### src/rtl/axis_checker_pkg.sv
// Shared types and constants for the AXI-Stream checker.
// Holds the FSM encoding, LFSR seed/taps and the all-ones strobe helper.
package axis_checker_pkg;

    typedef enum logic [1:0] {
        S_IDLE  = 2'd0,
        S_RECV  = 2'd1,
        S_DRAIN = 2'd2
    } state_t;

    // Fibonacci LFSR, taps 8,6,5,4 -> bits 7,5,4,3
    localparam logic [7:0] LFSR_SEED = 8'hA5;
    localparam logic [7:0] LFSR_TAPS = 8'hB8;

    // Widest strobe the helper supports (DATA_WIDTH up to 1024)
    localparam int STRB_MAX = 128;

    // All-ones strobe for a DATA_WIDTH-bit bus, LSB-aligned in a STRB_MAX vector
    function automatic logic [STRB_MAX-1:0] strb_all_ones(input int data_width);
        logic [STRB_MAX-1:0] r;
        r = '0;
        for (int i = 0; i < STRB_MAX; i++) begin
            if (i < data_width / 8) r[i] = 1'b1;
        end
        return r;
    endfunction

endpackage

### src/rtl/axis_stream_checker_lfsr8.sv
// 8-bit Fibonacci LFSR used to generate pseudo-random backpressure stalls.
// Advances every clock; reloads the seed on reset.
module lfsr8
    import axis_checker_pkg::*;
(
    input  logic       clk,
    input  logic       areset,
    output logic [7:0] q
);

    logic [7:0] r_q;

    // Shift left, XOR of tapped bits enters at bit 0
    always_ff @(posedge clk or posedge areset) begin
        if (areset) r_q <= LFSR_SEED;
        else        r_q <= {r_q[6:0], ^(r_q & LFSR_TAPS)};
    end

    assign q = r_q;

endmodule

### config.mk
export PLATFORM = asap7
export DESIGN_NAME = lfsr8
export DESIGN_NICKNAME = d
export VERILOG_FILES = /design/src/rtl/axis_checker_pkg.sv /design/src/rtl/axis_stream_checker_lfsr8.sv
export SDC_FILE = /design/constraint.sdc
export NUM_CORES = 1
export LEC_CHECK = 0
export BUFFER_PORTS_ARGS = -buffer_cell BUFx2_ASAP7_75t_R
export CAP_MARGIN = 40
export CELL_PAD_IN_SITES_DETAIL_PLACEMENT = 0
export CELL_PAD_IN_SITES_GLOBAL_PLACEMENT = 1
export CORE_AREA = 1 1 5.1 5.3
export CORNER = TC
export DETAILED_ROUTE_END_ITERATION = 10
export DIE_AREA = 0 0 6.1 6.3
export PLACE_DENSITY_LB_ADDON = 0.1
export SKIP_CTS_REPAIR_TIMING = 1
export SLEW_MARGIN = 10
export SYNTH_ARGS = -nofsm -noshare
export SYNTH_HDL_FRONTEND = slang
export SYNTH_SLANG_ARGS = --single-unit
export TNS_END_PERCENT = 1
### constraint.sdc
# times in ps, capacitances in fF
create_clock -name clk -period 140 [get_ports clk]
set_input_delay 14 -clock clk [delete_from_list [all_inputs] [get_ports clk]]
set_output_delay 14 -clock clk [all_outputs]
set_load 2 [all_outputs]
==> metrics.md, run 1 <==
| Metric | Value |
|---|---|
| Synth unique cells | `5` |
| Avg Cell Area, Syn | `0.190 um2` |
| Outcome | `finished with violations` |
| Slew HR | `75.0%` |
| End-of-flow core utilization | `39.1%` |
| Later-pin clock latency in the skew report | `37 ps` |
| DIE WIDTH | `6.10 um` |
| M2 WL | `24 um` |
| Worst-path clk slew | `15 ps` |
| DP Worst Slack | `-1.94 ps` |
| Placed cell area | `about 5.8 um2` |
| Worst setup SP type | `flip-flop` |
| WHS | `8.15 ps` |
| Asr flop ratio synth | `100%` |
| Slew @ Worst Pin | `79.9 ps` |
| RSZ-0062 raised after global routing | `yes` |
| Primary FF master, synth | `DFFASRHQNx1` |
| FF+latch count, synth | `8` |
| Via count | `~240` |
| Worst Slack Setup Final | `-19.1 ps` |
| Vias in the first global route | `251` |
| Routed WL | `66 um` |
| Layout area overhead | `60.6%` |
| Total power | `around 0.083 mW` |
| Row cnt | `15` |
| Vias per std cell | `3.27` |
| CTS tree | `built` |
| Placed insts | `67` |
| Pwr dens | `13000 nW/um2` |
| Max Clk Rate | `roughly 6.3 GHz` |
| Initial core utilization | `24.4%` |
| Tightest Hold Check Type | `primary input to asynchronous set/reset pin` |
| Synth top area share | `75.9%` |
| Non-filler instance count after layout | `73` |
| Input/output buffers | `9` |
| DR WL M4 | `8 um` |
| Ys Warns | `1` |
| Critical path type | `flip-flop to output port` |
| Failing checks | `setup timing` |
| # fillers | `85` |
| Final ANT Viol Nets | `0` |
| First-pass iteration count of the detailed router | `1` |
| Share of layout cells above drive strength 1 | `34.9%` |
| Largest net degree at the start of global routing | `9` |
| WL M3 | `31 um` |
| Max-Cap Viols | `0` |
| Final Skew | `2.05 ps` |
| Count leader, synth | `INVx1` |
| 1st-iter DRT viols | `0` |
| Layout Nets | `47` |
| Final Hold Fails | `0` |
| Synth cell count leaders | `INVx1, DFFASRHQNx1, XNOR2x1` |
| CTS buffer count | `3` |
| Maximum VDD drop | `0.00239 V` |
| Period Utilization, post-route | `114%` |
| Die outline area | `38.4 um2` |
| Critical path data required time | `126 ps` |
| WL/cell | `0.904 um` |
| H-tree levels | `1` |
| First-pass GRT wire length | `~110 um` |
| Final Critical Period | `159 ps` |
| CP Data Arrival Time | `145 ps` |
| Worst r2r path cells | `3` |
| Largest cells by area after synthesis | `DFFASRHQNx1, INVx1, XNOR2x1` |
| # diodes | `0` |
| Core Box Area | `between 15 and 20 um2` |
| Slew Limit Fails | `0` |
| Cell area after layout | `around 6.4 um2` |
| # setup viols final | `9` |
| Post-DP HPWL | `51.7 um` |
| Overflow after GRT | `0` |
| Clock buffer depth | `2` |
| Max reg flops | `8` |
| Cells after synthesis | `21` |
| CTS Root Cell | `BUFx2` |
| GRT Total Usage | `2.58%` |
| Leakage power | `4.56 nW` |
| Sum Neg Setup Slack | `-82.0 ps` |
| Critical Path Fanout Max | `2` |
| Clk sinks | `8` |
| Yosys top cell by area | `DFFASRHQNx1` |
| Post-synthesis sequential area ratio | `75.9%` |
| Mapped Area | `4.00 um2` |
| # DRC | `0` |
| Final GP Congestion | `0.475` |
| Die Ht | `~6.3 um` |
| Worst Setup End Kind | `output port` |
| IO Pins | `10` |
metal layers:
metal	global-route usage (%)	part of all wire [%]
M2	4.55	36
M3	3.99	47
M4	2.41	12
M5	2.18	3.0
M6	0	0
M7	0	0
critical path, stage by stage (launching register included):
cell	delay, ps
DFFASRHQNx1	67
INVx1	19
BUFx3	22
path summary, 6_finish.rpt:
check | startpoint | endpoint | slack [ps]
min in group clk | q[2]$_DFF_PP1_ | q[3]$_DFF_PP0_ | 51
max | q[3]$_DFF_PP0_ | q[3] | -19
max in group asynchronous | areset | q[5]$_DFF_PP1_ | 86
min | areset | q[3]$_DFF_PP0_ | 8
min reg2reg | q[2]$_DFF_PP1_ | q[3]$_DFF_PP0_ | 51
max reg2reg | q[4]$_DFF_PP0_ | q[0]$_DFF_PP1_ | -8
where the power goes:
group          switching, mW  internal, mW  total (mW)  leakage, nW
combinational        0.00306      0.000792     0.00385         3.23
clock                 0.0211        0.0218      0.0429        0.205
sequential                 0        0.0363      0.0363         1.12
total                 0.0241        0.0590      0.0831         4.56
cell usage in the layout (no fill, tap or decap):
| master | n |
|---|---|
| BUFx2 | 5 |
| BUFx3 | 10 |
| DFFASRHQNx1 | 8 |
| INVx1 | 9 |
| TIEHIx1 | 8 |
| XNOR2x1 | 2 |
| XOR2x1 | 1 |
cell type report:
type                    instances  area, um2  area share (%)
flip-flops and latches          8       3.03            47.3
repair buffers                 12       1.02            15.9
well taps                      30      0.875            13.6
multi-input cells               3      0.525            8.18
inverters                       9      0.394            6.14
tie cells                       8      0.350            5.45
clock buffers                   3      0.219            3.41
logic make-up after synthesis:
family,Yosys count,synth area share (%)
xor+xnor,3,13.1
other cells,1,1.09
buf+inv,9,9.85
flops,8,75.9
No activity file was read; power rests on OpenSTA's default activity.
==> inputs of run 2 (changes only) <==
--- a/config.mk
+++ b/config.mk
@@ -19,4 +19,4 @@
 export SYNTH_ARGS = -nofsm -noshare
 export SYNTH_HDL_FRONTEND = slang
 export SYNTH_SLANG_ARGS = --single-unit
-export TNS_END_PERCENT = 1
+export TNS_END_PERCENT = 100
==> constraint.sdc (replaced) <==
# times in ps, capacitances in fF
create_clock -name clk -period 200 [get_ports clk]
set_input_delay 20 -clock clk [delete_from_list [all_inputs] [get_ports clk]]
set_output_delay 20 -clock clk [all_outputs]
set_load 2 [all_outputs]
==> metrics.md, run 2 (synthesis gave the netlist of run 1 again) <==
| Metric | Value |
|---|---|
| Outcome | `completed` |
| Commonest non-fill, non-tap cell in the layout | `BUFx2` |
| Post-DP HPWL | `48.8 um` |
| CTS buffer count | `3` |
| DIE WIDTH | `6.10 um` |
| Worst-path clk slew | `15 ps` |
| Later-pin clock latency in the skew report | `~37 ps` |
| Die outline area | `38.4 um2` |
| Worst r2r path cells | `2` |
| Net Sw Power | `0.0168 mW` |
| IO Pins | `10` |
| GR Layer Usage M3 | `4.07%` |
| Register Area | `3.03 um2` |
| Clock power frac | `51.7%` |
| Period Utilization, post-route | `between 80% and 90%` |
| M4 Use GR | `2.06%` |
| H-tree levels | `1` |
| Max Clk Rate | `6.00 GHz` |
| Critical path origin | `q[3]$_DFF_PP0_` |
| Vias per std cell | `3.04` |
| Core Box Area | `roughly 16 um2` |
| Multi-input gate area | `0.525 um2` |
| CP Data Arrival Time | `between 100 and 150 ps` |
| Crit path to | `q[3]` |
| CTS tree | `built` |
| Max-Cap Viols | `0` |
| Critical path data required time | `about 180 ps` |
| # DRC | `0` |
| Gate power share | `4.6%` |
| Layout area overhead | `53.3%` |
| # diodes | `0` |
| Largest net degree at the start of global routing | `9` |
| Layout Nets | `between 40 and 50` |
| WL/cell | `roughly 0.85 um` |
| Die Ht | `6.30 um` |
| CTS Root Cell | `BUFx2` |
| Initial core utilization | `24.4%` |
| End-of-flow core utilization | `between 30% and 40%` |
| Worst Setup End Kind | `output port` |
| # fillers | `87` |
| Final Critical Period | `167 ps` |
| Vias in the first global route | `253` |
| Tightest Hold Check Type | `primary input to asynchronous set/reset pin` |
| Slew Limit Fails | `0` |
| First-pass GRT wire length | `about 100 um` |
| Commonest cells after routing, fill and taps aside | `BUFx2, INVx1, DFFASRHQNx1, TIEHIx1, XNOR2x1` |
| Final ANT Viol Nets | `0` |
| Final GP Congestion | `~0.47` |
| Via count | `between 200 and 250` |
| Reg-to-reg endpoint | `q[0]$_DFF_PP1_` |
| Internal Power | `0.0413 mW` |
| 1st-iter DRT viols | `3` |
| Critical Path Fanout Max | `2` |
| First-pass iteration count of the detailed router | `2` |
| Sw Share | `28.9%` |
| Worst r2r src | `q[7]$_DFF_PP1_` |
| Final Hold Fails | `0` |
| Share of layout cells above drive strength 1 | `31.7%` |
| M2 usage | `3.95%` |
| GRT Total Usage | `2.37%` |
| Clock buffer depth | `2` |
| Row cnt | `15` |
| Leakage power | `3.61 nW` |
| GRT busiest layer | `M3` |
| Input/output buffers | `9` |
| Worst setup SP type | `flip-flop` |
| Sum Neg Setup Slack | `0 ps` |
| # setup viols final | `0` |
| Sequential Power Share | `43.8%` |
| Slew @ Worst Pin | `78.5 ps` |
| Routed WL | `60 um` |
| Maximum VDD drop | `0.00181 V` |
| Worst R2R Setup Slack | `62 ps` |
| Final Skew | `1.89 ps` |
| Critical path type | `flip-flop to output port` |
| Max reg flops | `8` |
| RSZ-0062 raised after global routing | `no` |
| Clk sinks | `8` |
| Pwr dens | `9490 nW/um2` |
| Overflow after GRT | `0` |
| Slew HR | `75.5%` |
run 2: per-layer routing:
layer	part of all wire [%]	vias up	wire length [um]
M1	-	80	-
M3	43	13	26
M7	0	-	0
M5	5.0	0	3
M2	35	115	21
M4	13	8	8
M6	0	0	0
run 2: through the flow:
stage | cell area [um2] | hold WS (ps) | total power, mW | cells | setup WS, ps
floorplan | 4.30 | 18.0 | 0.0279 | 28 | 63.9
global placement | 5.83 | 38.5 | 0.0283 | 67 | 58.7
detailed placement | 5.83 | 39.9 | 0.0284 | 67 | 58.0
CTS | 6.05 | -1.81 | 0.0584 | 70 | 32.4
global route | 6.12 | 15.0 | 0.0602 | 71 | 27.4
finish | 6.12 | 14.1 | 0.0581 | 71 | 33.4
run 2: area by class of cell:
cell class	count	area share (%)
tie cells	8	5.71
multi-input cells	3	8.57
inverters	9	6.43
clock buffers	3	3.57
flip-flops and latches	8	49.5
repair buffers	10	11.9
well taps	30	14.3
run 2: critical path: stages, from the launching register on:
cell	delay [ps]
DFFASRHQNx1	66
INVx1	19
BUFx2	24
run 2: worst min-delay path by stage:
stage | depth (start not counted) | startpoint | endpoint | slack (ps)
final | 3 | areset | q[1]$_DFF_PP0_ | 14
after global routing | 3 | areset | q[6]$_DFF_PP0_ | 15
after CTS | 2 | areset | q[6]$_DFF_PP0_ | -2
after detailed placement | 2 | areset | q[6]$_DFF_PP0_ | 40
after global placement | 2 | areset | q[6]$_DFF_PP0_ | 39
after floorplan | 1 | areset | q[1]$_DFF_PP0_ | 18
run 2: power groups by stage:
| stage | clock network (mW) | logic [mW] | registers [mW] |
|---|---|---|---|
| floorplan | 0 | 0.00184 | 0.0260 |
| global placement | 0 | 0.00231 | 0.0260 |
| detailed placement | 0 | 0.00236 | 0.0260 |
| CTS | 0.0306 | 0.00236 | 0.0254 |
| global route | 0.0319 | 0.00295 | 0.0254 |
| finish | 0.0300 | 0.00267 | 0.0254 |
==> inputs of run 3 (changes only) <==
==> constraint.sdc (replaced) <==
# times in ps, capacitances in fF
create_clock -name clk -period 150 [get_ports clk]
set_input_delay 15 -clock clk [delete_from_list [all_inputs] [get_ports clk]]
set_output_delay 15 -clock clk [all_outputs]
set_load 2 [all_outputs]
==> metrics.md, run 3 (synthesis gave the netlist of run 1 again) <==
| Metric | Value |
|---|---|
| Clock power frac | `51.6%` |
| Final ANT Viol Nets | `0` |
| # fillers | `between 80 and 90` |
| M2 usage | `4.55%` |
| Max reg flops | `8` |
| IO Pins | `10` |
| Vias per std cell | `3.24` |
| Multi-input gate area | `0.525 um2` |
| DIE WIDTH | `6.10 um` |
| # diodes | `0` |
| RSZ-0062 raised after global routing | `yes` |
| Critical path type | `flip-flop to output port` |
| Initial core utilization | `24.4%` |
| Leakage power | `roughly 5.2 nW` |
| Cell Chain, Critical Path | `INVx1 -> BUFx3` |
| Critical Path Fanout Max | `2` |
| # setup viols final | `2` |
| Core Box Area | `roughly 16 um2` |
| # DRC | `0` |
| Final GP Congestion | `0.475` |
| Worst Setup End Kind | `output port` |
| 1st-iter DRT viols | `0` |
| Final Skew | `a little over 2 ps` |
| First-pass iteration count of the detailed router | `1` |
| Gate power share | `4.6%` |
| Max-Cap Viols | `0` |
| Row cnt | `15` |
| GRT busiest layer | `M2` |
| Worst setup SP type | `flip-flop` |
| Sw Share | `29.0%` |
| Sequential Power Share | `approximately 44%` |
| CTS tree | `built` |
| Max Clk Rate | `approximately 6.3 GHz` |
| Sum Neg Setup Slack | `-11.2 ps` |
| Layout area overhead | `67.1%` |
| Slowest stage delay, CP | `between 60 and 70 ps` |
| Final Critical Period | `between 150 and 200 ps` |
| CTS buffer count | `3` |
| Largest net degree at the start of global routing | `9` |
| Pwr dens | `11600 nW/um2` |
| Outcome | `finished with violations` |
| Routed WL | `69 um` |
| Slew Limit Fails | `0` |
| Vias in the first global route | `251` |
| Tightest Hold Check Type | `primary input to asynchronous set/reset pin` |
| Cell area after layout | `6.68 um2` |
| CTS Root Cell | `BUFx2` |
| WL/cell | `0.908 um` |
| Stages on worst setup path | `2` |
| Final Hold Fails | `0` |
| GRT Total Usage | `~2.6%` |
| Worst Slack Setup Final | `-9.67 ps` |
| H-tree levels | `1` |
| DR WL M4 | `8 um` |
| Clock buffer depth | `2` |
| WL M3 | `33 um` |
| End-of-flow core utilization | `roughly 41%` |
| Die Ht | `6.30 um` |
| Clk sinks | `8` |
| CP Data Arrival Time | `about 140 ps` |
| GR Layer Usage M3 | `about 4%` |
| Commonest cells after routing, fill and taps aside | `BUFx3, INVx1, DFFASRHQNx1, TIEHIx1, BUFx2` |
| Die outline area | `38.4 um2` |
| Period Utilization, post-route | `106%` |
| Net Sw Power | `0.0225 mW` |
| Cell family with most CP delay | `flip-flops` |
| Slew HR | `75.2%` |
| Highest-delay cell along the critical path | `DFFASRHQNx1` |
| Total power | `between 0.07 and 0.08 mW` |
| Commonest non-fill, non-tap cell in the layout | `BUFx3` |
| Worst-path clk slew | `15 ps` |
| Register Area | `between 3 and 4 um2` |
| Post-DP HPWL | `51.7 um` |
| First-pass GRT wire length | `108 um` |
| Slew @ Worst Pin | `79.4 ps` |
| Worst r2r path cells | `3` |
| Worst Path Buf+Inv | `2` |
| M2 WL | `roughly 24 um` |
| M4 Use GR | `2.41%` |
| Placed cell area | `5.83 um2` |
| Maximum VDD drop | `0.00223 V` |
| Share of layout cells above drive strength 1 | `39.1%` |
| Input/output buffers | `9` |
| Internal Power | `0.0550 mW` |
| Later-pin clock latency in the skew report | `approximately 37 ps` |
| Critical path data required time | `about 140 ps` |
| Failing checks | `setup timing` |
| Overflow after GRT | `0` |
| Layout Nets | `50` |
| Via count | `246` |
## run 3: cell types whose count changed in the layout (fill, tap and decap cells not counted)
| cell | delta |
|---|---|
| BUFx3 | +13 |
| BUFx2 | -8 |
## run 3: final cells by class
class                      instances  area share, %
clock buffer                       3           3.28
inverter                           9           5.90
multi-input combinational          3           7.86
sequential                         8           45.4
tap                               30           13.1
tie                                8           5.24
timing repair buffer              15           19.2
## run 3: worst paths after layout
check / startpoint / end / slack [ps]
setup / recovery: q[3]$_DFF_PP0_ / q[3] / -10
hold reg to reg: q[6]$_DFF_PP0_ / q[7]$_DFF_PP1_ / 50
hold / removal: areset / q[3]$_DFF_PP0_ / 9
setup reg to reg: q[4]$_DFF_PP0_ / q[0]$_DFF_PP1_ / 4
max in group asynchronous: areset / q[5]$_DFF_PP1_ / 95
min in group clk: q[6]$_DFF_PP0_ / q[7]$_DFF_PP1_ / 50
## run 3: power by group through the flow
stage	Combinational (mW)	Sequential, mW	Clock [mW]
finish	0.00359	0.0339	0.0400
global route	0.00397	0.0338	0.0436
CTS	0.00315	0.0339	0.0410
detailed placement	0.00314	0.0347	0
global placement	0.00309	0.0347	0
floorplan	0.00245	0.0347	0
## run 3: metal layers
| metal | vias up | part of all wire, % |
|---|---|---|
| M1 | 90 | - |
| M2 | 135 | 35 |
| M3 | 14 | 48 |
| M4 | 7 | 12 |
| M5 | 0 | 2.9 |
| M6 | 0 | 0 |
| M7 | - | 0 |
## run 3: stage by stage
| stage | hold slack (ps) | cells | setup slack (ps) |
|---|---|---|---|
| after global routing | 9.77 | 76 | -15.5 |
| after floorplan | 13.0 | 28 | 13.9 |
| after CTS | -7.26 | 70 | -14.1 |
| after global placement | 33.6 | 67 | 9.07 |
| after detailed placement | 34.8 | 67 | 8.06 |
| final | 9.03 | 76 | -9.67 |
## run 3: worst reg2reg max path, stage by stage (launching register included)
cell and delay [ps]:
DFFASRHQNx1 59, BUFx3 22, XNOR2x1 23, XNOR2x1 23
